### config.mk
export PLATFORM = ihp-sg13g2
export DESIGN_NAME = dpcm_decoder
export DESIGN_NICKNAME = d
export VERILOG_FILES = /design/src/rtl/dpcm_decoder.sv
export SDC_FILE = /design/constraint.sdc
export NUM_CORES = 1
export LEC_CHECK = 0
export BUFFER_PORTS_ARGS = -buffer_cell sg13g2_buf_2
export CAP_MARGIN = 20
export CORE_ASPECT_RATIO = 1.2
export CORE_MARGIN = 20
export CORE_UTILIZATION = 24
export CTS_BUF_LIST = sg13g2_buf_8
export CTS_CLUSTER_DIAMETER = 30
export DETAILED_ROUTE_END_ITERATION = 8
export REMOVE_ABC_BUFFERS = 1
export SKIP_LAST_GASP = 1
export SYNTH_ARGS = -nofsm -noshare
export SYNTH_HDL_FRONTEND = slang
export SYNTH_SLANG_ARGS = --single-unit
### constraint.sdc
create_clock -name clock -period 1.75 [get_ports clock]
set_clock_uncertainty 0.1 [all_clocks]
set_input_delay 0.35 -clock clock [delete_from_list [all_inputs] [get_ports clock]]
set_output_delay 0.35 -clock clock [all_outputs]
set_load 0.05 [all_outputs]
### src/rtl/dpcm_decoder.sv
// dpcm_decoder: rebuilds samples from 4-bit DPCM difference codes.
// Incoming {resync, diff} pairs are buffered in a small FIFO. The output
// stage pops one entry at a time, adds it to the previous sample modulo
// 2^WIDTH, and presents the result through a valid/ready register.
//
// Ports:
//   clock      rising-edge clock
//   reset      asynchronous active-low reset
//   in_valid   diff/resync valid
//   in_ready   FIFO not full (combinational from level)
//   diff       difference code
//   resync     decode this diff against previous = 0
//   out_valid  sample register holds a valid sample
//   out_ready  sink accepts sample
//   sample     reconstructed sample
//   level      FIFO occupancy, 0..DEPTH
module dpcm_decoder #(
  parameter int unsigned WIDTH = 4,
  parameter int unsigned DEPTH = 4
) (
  input  logic                     clock,
  input  logic                     reset,
  input  logic                     in_valid,
  output logic                     in_ready,
  input  logic [WIDTH-1:0]         diff,
  input  logic                     resync,
  output logic                     out_valid,
  input  logic                     out_ready,
  output logic [WIDTH-1:0]         sample,
  output logic [$clog2(DEPTH):0]   level
);

  localparam int unsigned AW = $clog2(DEPTH);
  localparam int unsigned LW = AW + 1;
  localparam int unsigned EW = WIDTH + 1;

  typedef enum logic {IDLE = 1'b0, VALID = 1'b1} state_t;

  state_t            state_q;
  state_t            state_d;

  logic [EW-1:0]     mem [DEPTH];
  logic [AW-1:0]     wptr_q;
  logic [AW-1:0]     rptr_q;
  logic [LW-1:0]     level_q;
  logic [WIDTH-1:0]  sample_q;

  logic              push_c;
  logic              pop_c;
  logic              empty_c;
  logic [EW-1:0]     head_c;
  logic [WIDTH-1:0]  base_c;
  logic [WIDTH-1:0]  recon_c;

  // FIFO flags; a full FIFO refuses pushes even when a pop happens this cycle
  assign empty_c  = (level_q == '0);
  assign in_ready = (level_q != LW'(DEPTH));
  assign push_c   = in_valid && in_ready;

  // FSM state register
  always_ff @(posedge clock or negedge reset) begin
    if (!reset) begin
      state_q <= IDLE;
    end else begin
      state_q <= state_d;
    end
  end

  // FSM next state
  always_comb begin
    state_d = state_q;
    unique case (state_q)
      IDLE:  if (!empty_c) state_d = VALID;
      VALID: if (out_ready && empty_c) state_d = IDLE;
      default: state_d = IDLE;
    endcase
  end

  // FSM outputs: pop whenever the output register is free or being drained
  always_comb begin
    pop_c = 1'b0;
    unique case (state_q)
      IDLE:  pop_c = !empty_c;
      VALID: pop_c = out_ready && !empty_c;
      default: pop_c = 1'b0;
    endcase
  end

  // FIFO storage; contents need no reset because level gates every read
  always_ff @(posedge clock) begin
    if (push_c) begin
      mem[wptr_q] <= {resync, diff};
    end
  end

  // Reconstruction: the sample register doubles as the predictor state
  assign head_c  = mem[rptr_q];
  assign base_c  = head_c[WIDTH] ? '0 : sample_q;
  assign recon_c = base_c + head_c[WIDTH-1:0];

  // Pointers, occupancy and sample register
  always_ff @(posedge clock or negedge reset) begin
    if (!reset) begin
      wptr_q   <= '0;
      rptr_q   <= '0;
      level_q  <= '0;
      sample_q <= '0;
    end else begin
      if (push_c) wptr_q <= wptr_q + AW'(1);
      if (pop_c) begin
        rptr_q   <= rptr_q + AW'(1);
        sample_q <= recon_c;
      end
      unique case ({push_c, pop_c})
        2'b10:   level_q <= level_q + LW'(1);
        2'b01:   level_q <= level_q - LW'(1);
        default: level_q <= level_q;
      endcase
    end
  end

  assign out_valid = (state_q == VALID);
  assign sample    = sample_q;
  assign level     = level_q;

endmodule

# [Yosys cells after proc, flatten, opt, wreduce, memory -nomap -nowiden]
# Memory sizes are Yosys's and may differ from the RTL's.
# Index checks and enable logic that the tools add are counted.
[totals] ff_bits=12 mem_bits_rw=20 in_bits=9 memories=1
[memory_table] memory="mem" depth=4 word_bits=5 read_ports=1 rd_ports_with_merged_regs=0 write_ports=1 line_no="42" rtl="logic [EW-1:0] mem [DEPTH];"
[op_classes] addsub=5 n_eq_ne=3 mux=8 n_bitwise=1 reduce_logical=6
[ops] op="3-bit case mux with 2 select lines" n=1
[ops] op="2-bit by 1-bit adder with 2-bit output, second input constant" n=2
[ops] op="4-bit adder" n=1
[ops] op="1-bit 2-to-1 mux" n=4
[ops] op="4-bit 2-to-1 mux" n=1
[ops] op="1-bit case mux with 2 select lines" n=2
[ops] op="3-bit by 1-bit adder with 3-bit output, second input constant" n=1
[ops] op="1-bit logical AND" n=3
[ops] op="3-bit zero test" n=1
[ops] op="3-bit != test, second input constant" n=1
[ops] op="3-bit by 1-bit subtractor with 3-bit output, second input constant" n=1
[ops] op="2-bit by 1-bit equality test with 1-bit output, second input constant" n=1
[ops] op="2-bit equality test, second input constant" n=1
[ops] op="2-bit nonzero test" n=1
[ops] op="1-bit zero test" n=1
[ops] op="1-bit NOT" n=1

# [Longest topological paths before layout]
# Gate-level depths: netlist (run 1).
[depth] ltp_word=6 depth_mapped=7

# [Worst setup path before layout (run 1)]
# No wires, ideal clock.
[synth_path] kind="register -> register" startpoint="register level_q[0] (netlist: level[0])" endpoint="memory mem[0][0] (netlist name)" arrival_time_ns=1.181 setup_slack_ns=0.347 path_stages_with_launch=6 n_path_buf=0 period_less_slack_ns=1.403 path_cell_list="dfrbpq_1 nor2_1 a21oi_1 nand2b_1 nor2_1 mux2_1"
[synth_via] elab_chain_len=4
[synth_rtl] item="start: declaration" line_no="45" rtl="logic [LW-1:0] level_q;"
[synth_rtl] item="start signal: assignment" line_no="115" rtl="2'b10: level_q <= level_q + LW'(1);"
[synth_rtl] item="start signal: assignment" line_no="116" rtl="2'b01: level_q <= level_q - LW'(1);"
[synth_rtl] item="start signal: assignment" line_no="117" rtl="default: level_q <= level_q;"
[synth_rtl] item="3-bit != test" line_no="57" rtl="assign in_ready = (level_q != LW'(DEPTH));"
[synth_rtl] item="1-bit logical AND" line_no="58" rtl="assign push_c = in_valid && in_ready;"
[synth_rtl] item="1-bit 2-to-1 mux" line_no="91" rtl="if (push_c) begin"
[synth_rtl] item="1-bit 2-to-1 mux (implied by the code)" line_no="92" rtl="mem[wptr_q] <= {resync, diff};"
[synth_rtl] item="end: declaration" line_no="42"
# No other way between the ends.

# [Worst setup path in the final report (run 1)]
[layout_path] startpoint="register rptr_q[0]" endpoint="register sample_q[3] (netlist: sample[3])"
[layout_via] elab_chain_len=3
[layout_rtl] item="start: declaration" line_no="44" rtl="logic [AW-1:0] rptr_q;"
[layout_rtl] item="start signal: assignment" line_no="111" rtl="rptr_q <= rptr_q + AW'(1);"
[layout_rtl] item="memory read 4 x 5 bit (*)"
[layout_rtl] item="4-bit 2-to-1 mux" line_no="98" rtl="assign base_c = head_c[WIDTH] ? '0 : sample_q;"
[layout_rtl] item="4-bit adder (*)" line_no="99" rtl="assign recon_c = base_c + head_c[WIDTH-1:0];"
[layout_rtl] item="end signal: assignment" line_no="112" rtl="sample_q <= recon_c;"
[layout_rtl] item="end: declaration" line_no="46" rtl="logic [WIDTH-1:0] sample_q;"
# Every way passes the cells marked *; elsewhere a longest branch is shown, timed or not.
# A chain may end at the register's enable or synchronous reset.

==> out/qor.txt, run 1 <==
Die Wd: 142 µm
most frequent cells in the layout: 32 x dfrbpq_1, 22 x mux2_1, 20 x tiehi
endpoint with the worst hold slack: sample[2]$_DFFE_PN0P_
CTS clock-pin slew for the worst setup and hold paths: 0.02 ns
per-cell via count in the routed design: 5.81
post-synthesis area per instance: 21.1 µm²
unrepaired setup endpoints after global routing: no
Area growth syn-to-layout: 15.5%
CP required: 1.69 ns
CP bufs+invs: 1
hold path startpoint: sample[2]$_DFFE_PN0P_
highest cell delay on the worst timing path: 0.33 ns
total number of yosys warnings: 1
count of hold-fix buffers inserted at cts: 0
maximum clock rate: 680 MHz
sequential fraction of the synthesis area: 0.524
max-cap violations: 0
register bit count reported by yosys: 32
sum of negative setup slack: 0 ns
number of sinks driven by the clock tree: 32
initial antenna violation count: 0
Reg2Reg Launch Point: rptr_q[0]$_DFFE_PN0P_
DIE AREA: 23000 µm²
Layout Nets: 198
Congestion Overflow GR: 0
post-CTS repair timing setup buffer count: 0
share of final-layout standard cells stronger than drive strength 1: 0.150
global-route track usage on Metal3: 0.0508
total global routing track utilization: 0.0301
die height: 162 µm
worst reg2reg path depth: 6
Layout fillers: 792
initial drt markers: 50
Final Critical Period: 1.47 ns
core region area: 11900 µm²
Clock H-tree levels: 3
count of antenna-violating nets left after detailed routing: 0
I/O pin total: 18
length of the first detailed-routing pass in iterations: 4
number of I/O port buffers: 17
count of different cell masters after synthesis: 29
Root Driver: buf_8
count of mapped cells out of synthesis: 142
Worst setup SP type: flop
wire length of the first global-routing pass: 7.33 mm
well tap count: 0
Cells on Worst Hold Path: 2
register-to-register path setup slack: 0.28 ns
Crit Path Max Fanout: 6
number of instances resized during post-cts repair: 0
maximum number of pins on one net before global-route repair: 9
arrival time at the worst endpoint: 1.42 ns
setup-violating endpoint count in the final report: 0
kind of cell adding the most delay to the critical path: simple AND/OR/NAND/NOR gates
Setup Crit Path Kind: flop to flop
deepest clock path buffer count: 2
endpoint of the worst register-to-register path: sample[3]$_DFFE_PN0P_
via count of the first global-routing pass: 1136
routing layer with the top usage in global route: Metal2
type of the tightest min-delay check: flop to flop
endpoints failing hold: 0
crit-path cells: buf_1, mux4_1, nor2_1, a221oi_1, or4_1, nand4_1
Vias: 1087
cell area after placement: 3240 µm²
detailed placer's ending HPWL: 3.50 mm
max-fanout violation count: 0
maximum resistive drop on vdd: 5.41 mV
Static Leak: 543 nW
number of clock buffers inserted by TritonCTS: 9
drt drc: 0
endpoint kind of the worst setup timing path: flop
global placement routability congestion: 0.468
outcome: complete, no violations
Initial Util: 0.252
ant diodes: 0
netlist area before placement: 2990 µm²
fraction of Metal2 tracks used by global routing: 0.0720
clock latency on the worst-skew pair: 0.16 ns
Final period util: 0.841
total routed wirelength: 4.54 mm
post-route cell area: 3450 µm²
Slew headroom: 0.865
max-slew violation total from the final report: 0
TritonCTS clock tree: done
Slowest-stage cell, CP: mux4_1
power density of the placed cells: 1050 nW/µm²
most frequent standard cell in the layout excluding fill and tap cells: dfrbpq_1
count of standard-cell rows: 31
wire length per cell after detailed routing: 24.3 µm
Metal4 GRT Util: 0
slew at the pin with the worst max-slew slack: 0.339 ns
==> report_power, final <==
group          total, mW  switching [mW]  internal (mW)
combinational       1.34           0.667          0.678
clock              0.569           0.193          0.376
sequential          1.71           0.201           1.51
total               3.63            1.06           2.57
==> state kept, by name (all words and copies together) (netlist names) <==
register,count
mem,20
rptr_q,2
level,3
wptr_q,2
out_valid,1
sample,4
==> synthesized netlist by cell type <==
cell type	instances	area [µm²]
dfrbpq_1	32	1570
nand2_1	7	50.8
nand4_1	2	21.8
a221oi_1	3	43.5
a21oi_1	3	27.2
nor3_1	1	9.07
mux2_2	1	20.0
xor2_1	2	29.0
and4_1	1	14.5
mux2_1	22	399
nand3b_1	2	25.4
and2_1	3	27.2
tiehi	1	7.26
xnor2_1	5	72.6
or3_1	1	12.7
or2_2	1	10.9
or4_1	1	14.5
inv_1	6	32.7
nand3_1	6	54.4
nor2_1	6	43.5
o21ai_1	8	72.6
or2_1	2	18.1
a22oi_1	4	43.4
buf_2	1	9.07
nand2b_1	8	72.6
buf_1	5	36.3
nor2b_1	2	18.1
buf_16	1	45.4
mux4_1	5	191
==> cell type report <==
| type | instances | area [µm²] | share of cell area |
|---|---|---|---|
| Clock buffer | 9 | 212 | 0.0614 |
| Inverter | 6 | 32.7 | 0.00945 |
| Multi-Input combinational cell | 96 | 1290 | 0.374 |
| Sequential cell | 32 | 1570 | 0.454 |
| Tie cell | 20 | 145 | 0.0420 |
| Timing Repair Buffer | 24 | 205 | 0.0593 |
==> how the worst max path moves through the flow <==
stage,start,end,slack (ns),cells past startpoint
floorplan,level[0]$_DFFE_PN0P_,mem[0][0]$_DFFE_PP_,0.35,5
global placement,in_valid,mem[0][4]$_DFFE_PP_,0.22,6
detailed placement,in_valid,mem[0][1]$_DFFE_PP_,0.22,6
CTS,rptr_q[0]$_DFFE_PN0P_,sample[3]$_DFFE_PN0P_,0.28,6
global route,level[0]$_DFFE_PN0P_,mem[0][2]$_DFFE_PP_,0.20,5
finish,rptr_q[0]$_DFFE_PN0P_,sample[3]$_DFFE_PN0P_,0.28,6
==> metrics by stage <==
stage	power, mW	instances	worst slack (ns)	utilization	hold slack, ns
final	3.63	187	0.279	0.291	0.215
after global routing	3.84	187	0.196	0.291	0.219
after CTS	3.66	187	0.279	0.291	0.215
after detailed placement	3.07	178	0.218	0.273	0.206
after global placement	3.04	178	0.215	0.273	0.200
after floorplan	2.75	154	0.347	-	0.182
==> metal layers <==
metal / routed length [µm] / share of wire
Metal2: 2330 / 0.51
Metal3: 2110 / 0.46
Metal4: 100 / 0.022
Metal5: 0 / 0
==> worst register-to-register path, stage by stage (launching register included) <==
cell and delay (ns):
dfrbpq_1 0.28, buf_1 0.19, mux4_1 0.34, nor2_1 0.10, a221oi_1 0.10, or4_1 0.20
nand4_1 0.04
==> cells by family (layout without fill, tap and decap cells) <==
kind of cell | count (synthesis) | after routing | share of synthesized area
other | 1 | 20 | 0.00243
AO/OA/AOI/OAI | 18 | 18 | 0.0625
flip-flops | 32 | 32 | 0.524
XOR/XNOR | 7 | 7 | 0.0340
AND/OR/NAND/NOR | 43 | 43 | 0.132
buffers and inverters | 13 | 39 | 0.0413
multiplexers | 28 | 28 | 0.204
No activity file was read; power rests on OpenSTA's default activity.
==> inputs of run 2 (changes only) <==
==> constraint.sdc (replaced) <==
create_clock -name clock -period 1.3 [get_ports clock]
set_clock_uncertainty 0.1 [all_clocks]
set_input_delay 0.26 -clock clock [delete_from_list [all_inputs] [get_ports clock]]
set_output_delay 0.26 -clock clock [all_outputs]
set_load 0.05 [all_outputs]
==> out/qor.txt, run 2 (synthesis gave the netlist of run 1 again) <==
Final Critical Period: 1.33 ns (-0.138 ns)
Cells on Worst Hold Path: 1 (-1)
setup-violating endpoint count in the final report: 2 (+2)
Final period util: 1.03 (+0.185)
global-route track usage on Metal3: 0.0513 (+0.000466)
sum of negative setup slack: -0.0379 ns (-0.0379 ns)
highest cell delay on the worst timing path: 0.25 ns (-0.08 ns)
hold path startpoint: wptr_q[0]$_DFFE_PN0P_
kind of cell adding the most delay to the critical path: simple AND/OR/NAND/NOR gates
non-filler instance count after layout: 201 (+7.5%)
Initial Util: 0.252 (unchanged)
CTS clock-pin slew for the worst setup and hold paths: 0.03 ns (about the same)
ant diodes: 0 (unchanged)
worst reg2reg path depth: 7 (+1)
max-cap violations: 0 (unchanged)
Setup Crit Path Kind: flop to flop
most frequent cells in the layout: 32 x dfrbpq_1, 22 x mux2_1, 20 x tiehi
Reg2Reg Launch Point: rptr_q[0]$_DFFE_PN0P_
deepest clock path buffer count: 2 (unchanged)
maximum number of pins on one net before global-route repair: 9 (unchanged)
Post-Route Hold Slack: 0.207 ns (-0.00757 ns)
Root Driver: buf_8
Static Leak: 534 nW (-1.6%)
clock latency on the worst-skew pair: 0.17 ns (about the same)
wire length per cell after detailed routing: 24.0 µm (-1.1%)
largest register by flop count: mem
length of the first detailed-routing pass in iterations: 4 (unchanged)
Vias: 1137 (+4.6%)
I/O pin total: 18 (unchanged)
Die Wd: 142 µm (unchanged)
count of hold-fix buffers inserted at cts: 0 (unchanged)
slew at the pin with the worst max-slew slack: 0.187 ns (-0.152 ns)
drt drc: 0 (unchanged)
most frequent standard cell in the layout excluding fill and tap cells: dfrbpq_1
share of final-layout standard cells stronger than drive strength 1: 0.169 (+0.0194)
count of standard-cell rows: 31 (unchanged)
Worst setup SP type: flop
number of I/O port buffers: 17 (unchanged)
core region area: 11900 µm² (unchanged)
fraction of Metal2 tracks used by global routing: 0.0777 (+0.00566)
endpoint with the worst hold slack: wptr_q[0]$_DFFE_PN0P_
DIE AREA: 23000 µm² (unchanged)
violated checks: setup timing
well tap count: 0 (unchanged)
Slew headroom: 0.925 (+0.0604)
endpoints failing hold: 0 (unchanged)
endpoint kind of the worst setup timing path: flop
Slowest-stage cell, CP: mux4_1
Largest register FFs: 20 (unchanged)
number of sinks driven by the clock tree: 32 (unchanged)
total power: 5.12 mW (+41%)
CP bufs+invs: 2 (+1)
arrival time at the worst endpoint: 1.28 ns (-0.14 ns)
post-route setup slack: -0.0329 ns (-0.312 ns)
Layout fillers: 780 (-1.5%)
wire length of the first global-routing pass: 7.65 mm (+4.4%)
total global routing track utilization: 0.0315 (+0.00137)
Congestion Overflow GR: 0 (unchanged)
per-cell via count in the routed design: 5.66 (-2.7%)
total routed wirelength: 4.83 mm (+6.3%)
detailed placer's ending HPWL: 3.71 mm (+5.9%)
fin util: 0.306 (+0.0147)
maximum clock rate: 750 MHz (+10%)
routing layer with the top usage in global route: Metal2
initial drt markers: 62 (+24%)
global placement routability congestion: 0.468 (about the same)
maximum resistive drop on vdd: 6.66 mV (+23%)
register-to-register path setup slack: -0.03 ns (-0.31 ns)
endpoint of the worst register-to-register path: sample[3]$_DFFE_PN0P_
type of the tightest min-delay check: flop to flop
placed cell count: 187 (+5.1%)
CP required: 1.25 ns (-0.44 ns)
outcome: complete, but fails checks
max-slew violation total from the final report: 0 (unchanged)
via count of the first global-routing pass: 1210 (+6.5%)
initial antenna violation count: 0 (unchanged)
Layout Nets: 212 (+7.1%)
number of clock buffers inserted by TritonCTS: 9 (unchanged)
die height: 162 µm (unchanged)
TritonCTS clock tree: done
Metal4 GRT Util: 0 (unchanged)
Clock H-tree levels: 3 (unchanged)
Area growth syn-to-layout: 21.4%
power density of the placed cells: 1410 nW/µm² (+34%)
Crit Path Max Fanout: 6 (unchanged)
max-fanout violation count: 0 (unchanged)
crit-path cells: buf_8, buf_1, mux4_1, or3_1, and2_1, or4_1, nand4_1
count of antenna-violating nets left after detailed routing: 0 (unchanged)
unrepaired setup endpoints after global routing: yes
-- run 2: cell type report --
type / count / area [µm²] / share of cell area
Clock buffer: 9 / 212 / 0.0585
Inverter: 6 / 32.7 / 0.00900
Multi-Input combinational cell: 96 / 1300 / 0.358
Sequential cell: 32 / 1570 / 0.432
Tie cell: 20 / 145 / 0.0400
Timing Repair Buffer: 38 / 374 / 0.103
-- run 2: timing repair --
| action | in CTS | in global routing |
|---|---|---|
| hold endpoints to repair | 0 | 0 |
| pin swaps | 4 | 1 |
| gates resized for setup | 1 | 1 |
| cloned | 0 | 0 |
| setup endpoints to repair | 2 | 3 |
| setup buffers | 4 | 2 |
-- run 2: metrics by stage --
| stage | setup slack, ns | cell area, µm² |
|---|---|---|
| 2_1_floorplan | -0.103 | 3040 |
| 3_3_place_gp | 0.00431 | 3360 |
| 3_5_place_dp | -0.0263 | 3360 |
| 4_1_cts | -0.00510 | 3610 |
| 5_1_grt | -0.0910 | 3630 |
| 6_report | -0.0329 | 3630 |
-- run 2: worst max-delay path by stage --
stage	start	endpoint	cells after the start
after global routing	rptr_q[0]$_DFFE_PN0P_	sample[2]$_DFFE_PN0P_	6
after CTS	rptr_q[0]$_DFFE_PN0P_	sample[2]$_DFFE_PN0P_	6
after floorplan	level[0]$_DFFE_PN0P_	mem[0][0]$_DFFE_PP_	5
after detailed placement	rptr_q[0]$_DFFE_PN0P_	sample[2]$_DFFE_PN0P_	6
after global placement	rptr_q[0]$_DFFE_PN0P_	sample[2]$_DFFE_PN0P_	7
final	rptr_q[0]$_DFFE_PN0P_	sample[3]$_DFFE_PN0P_	7
-- run 2: power by group --
group	internal, mW	switching (mW)	total (mW)
combinational	1.08	0.985	2.07
clock	0.506	0.267	0.774
sequential	2.04	0.240	2.28
-- run 2: routing by layer --
layer   wire length [µm]  up-vias
Metal4                35        0
Metal1                 -      636
Metal5                 0        -
Metal3              2170       11
Metal2              2620      490
==> inputs of run 3 (changes only) <==
--- a/config.mk
+++ b/config.mk
@@ -5,7 +5,7 @@
 export SDC_FILE = /design/constraint.sdc
 export NUM_CORES = 1
 export LEC_CHECK = 0
-export BUFFER_PORTS_ARGS = -buffer_cell sg13g2_buf_2
+export BUFFER_PORTS_ARGS = -buffer_cell sg13g2_buf_1
 export CAP_MARGIN = 20
 export CORE_ASPECT_RATIO = 1.2
 export CORE_MARGIN = 20
==> out/qor.txt, run 3 (synthesis gave the netlist of run 1 again) <==
ant diodes: 0 (unchanged)
count of hold-fix buffers inserted at cts: 0 (unchanged)
initial antenna violation count: 0 (unchanged)
Final period util: 1.00 (-0.0207)
endpoints failing hold: 0 (unchanged)
per-cell via count in the routed design: 5.57 (-1.6%)
total routed wirelength: 4.87 mm (+0.97%)
initial drt markers: 62 (unchanged)
Worst setup SP type: flop
Post-Place Worst Slack: -0.000746 ns (+0.0256 ns)
setup-violating endpoint count in the final report: 1 (-1)
Congestion Overflow GR: 0 (unchanged)
post-route cell area: 3620 µm² (-0.25%)
count of standard-cell rows: 31 (unchanged)
detailed placer's ending HPWL: 3.61 mm (-2.6%)
share of final-layout standard cells stronger than drive strength 1: 0.0922 (-0.0769)
core region area: 11900 µm² (unchanged)
via count of the first global-routing pass: 1167 (-3.6%)
slew at the pin with the worst max-slew slack: 0.229 ns (+0.0416 ns)
most frequent cells in the layout: 36 x buf_1, 31 x dfrbpq_1, 22 x mux2_1
max-slew violation total from the final report: 0 (unchanged)
drt drc: 0 (unchanged)
wire length per cell after detailed routing: 23.7 µm (-1.5%)
unrepaired setup endpoints after global routing: yes
Static Leak: 535 nW (about the same)
arrival time at the worst endpoint: 1.25 ns (-0.03 ns)
count of antenna-violating nets left after detailed routing: 0 (unchanged)
Die Wd: 142 µm (unchanged)
power density of the placed cells: 1420 nW/µm² (+0.58%)
DIE AREA: 23000 µm² (unchanged)
largest register by flop count: mem
Area growth syn-to-layout: 21.1%
Layout fillers: 787 (+0.90%)
deepest clock path buffer count: 2 (unchanged)
Final Critical Period: 1.31 ns (-0.0269 ns)
Crit Path Max Fanout: 6 (unchanged)
maximum resistive drop on vdd: 12.8 mV (+92%)
CTS clock-pin slew for the worst setup and hold paths: 0.02 ns (about the same)
post-route setup slack: -0.00598 ns (+0.0269 ns)
wire length of the first global-routing pass: 7.51 mm (-1.9%)
TritonCTS clock tree: done
CP required: 1.25 ns (about the same)
Metal2 Routed Length: 2.71 mm (+3.4%)
WL Metal4: 54 µm (+54%)
Setup Crit Path Kind: flop to flop
total global routing track utilization: 0.0310 (-0.000529)
number of I/O port buffers: 17 (unchanged)
Largest register FFs: 20 (unchanged)
violated checks: setup timing
cell area after placement: 3320 µm² (-1.3%)
Root Driver: buf_8
sum of negative setup slack: -0.00598 ns (+0.0319 ns)
endpoint kind of the worst setup timing path: flop
outcome: complete, but fails checks
length of the first detailed-routing pass in iterations: 4 (unchanged)
max-cap violations: 0 (unchanged)
most frequent standard cell in the layout excluding fill and tap cells: buf_1
Initial Util: 0.252 (unchanged)
global placement routability congestion: 0.468 (-0.11%)
maximum number of pins on one net before global-route repair: 9 (unchanged)
wire length on Metal3: 2.10 mm (-3.0%)
I/O pin total: 18 (unchanged)
Clock H-tree levels: 3 (unchanged)
number of clock buffers inserted by TritonCTS: 9 (unchanged)
Layout Nets: 217 (+2.4%)
type of the tightest min-delay check: flop to flop
Vias: 1147 (+0.88%)
Post-Route Hold Slack: 0.211 ns (+0.00338 ns)
number of sinks driven by the clock tree: 32 (unchanged)
Slew headroom: 0.909 (-0.0166)
max-fanout violation count: 0 (unchanged)
die height: 162 µm (unchanged)
clock latency on the worst-skew pair: 0.17 ns (about the same)
maximum clock rate: 766 MHz (+2.1%)
well tap count: 0 (unchanged)
[run 3: cell types whose count changed in the layout (fill, tap and decap cells not counted), sizes merged]
cell,before,now
buf,47,52
[run 3: path summary, 6_finish.rpt]
path	start	endpoint	slack [ns]	cells past startpoint
setup / recovery	rptr_q[0]$_DFFE_PN0P_	sample[3]$_DFFE_PN0P_	-0.006	6
hold / removal	wptr_q[0]$_DFFE_PN0P_	wptr_q[0]$_DFFE_PN0P_	0.21	1
setup reg to reg	rptr_q[0]$_DFFE_PN0P_	sample[3]$_DFFE_PN0P_	-0.006	6
hold reg to reg	wptr_q[0]$_DFFE_PN0P_	wptr_q[0]$_DFFE_PN0P_	0.21	1
max in group asynchronous	reset	rptr_q[1]$_DFFE_PN0P_	0.61	2
min in group asynchronous	reset	wptr_q[0]$_DFFE_PN0P_	0.28	1
[run 3: cell type report]
| cell class | count | area [µm²] | share of cell area |
|---|---|---|---|
| sequential | 32 | 1570 | 0.434 |
| multi-input combinational | 96 | 1290 | 0.357 |
| timing repair buffer | 43 | 368 | 0.102 |
| clock buffer | 9 | 212 | 0.0586 |
| tie | 20 | 145 | 0.0401 |
| inverter | 6 | 32.7 | 0.00902 |
[run 3: repair_timing]
| item | in CTS | in global routing |
|---|---|---|
| endpoints found under the setup margin | 3 | 3 |
| gates cloned | 0 | 0 |
| setup buffers | 3 | 7 |
| resized for setup | 0 | 3 |
| pin swaps | 1 | 4 |
[run 3: stage by stage]
step / cells / power (mW) / utilization
floorplan: 154 / 3.70 / -
global placement: 187 / 4.18 / 0.279
detailed placement: 187 / 4.22 / 0.279
CTS: 199 / 5.04 / 0.299
global route: 206 / 5.42 / 0.305
finish: 206 / 5.14 / 0.305
[run 3: report_power, final]
part / switching, mW / internal [mW]
Sequential: 0.236 / 2.04
Clock: 0.265 / 0.506
Combinational: 0.995 / 1.09
[run 3: critical path, stage by stage (launching register included)]
cell and delay (ns):
dfrbpq_2 0.19, buf_8 0.08, mux4_1 0.28, a21oi_1 0.15, a221oi_1 0.13, or4_1 0.22
nand4_1 0.04
[run 3: layer usage]
layer	vias up	global-route usage	share of wire
Metal1	649	-	-
Metal2	485	0.0791	0.56
Metal3	11	0.0483	0.43
Metal4	2	0	0.011
Metal5	-	0	0.00082
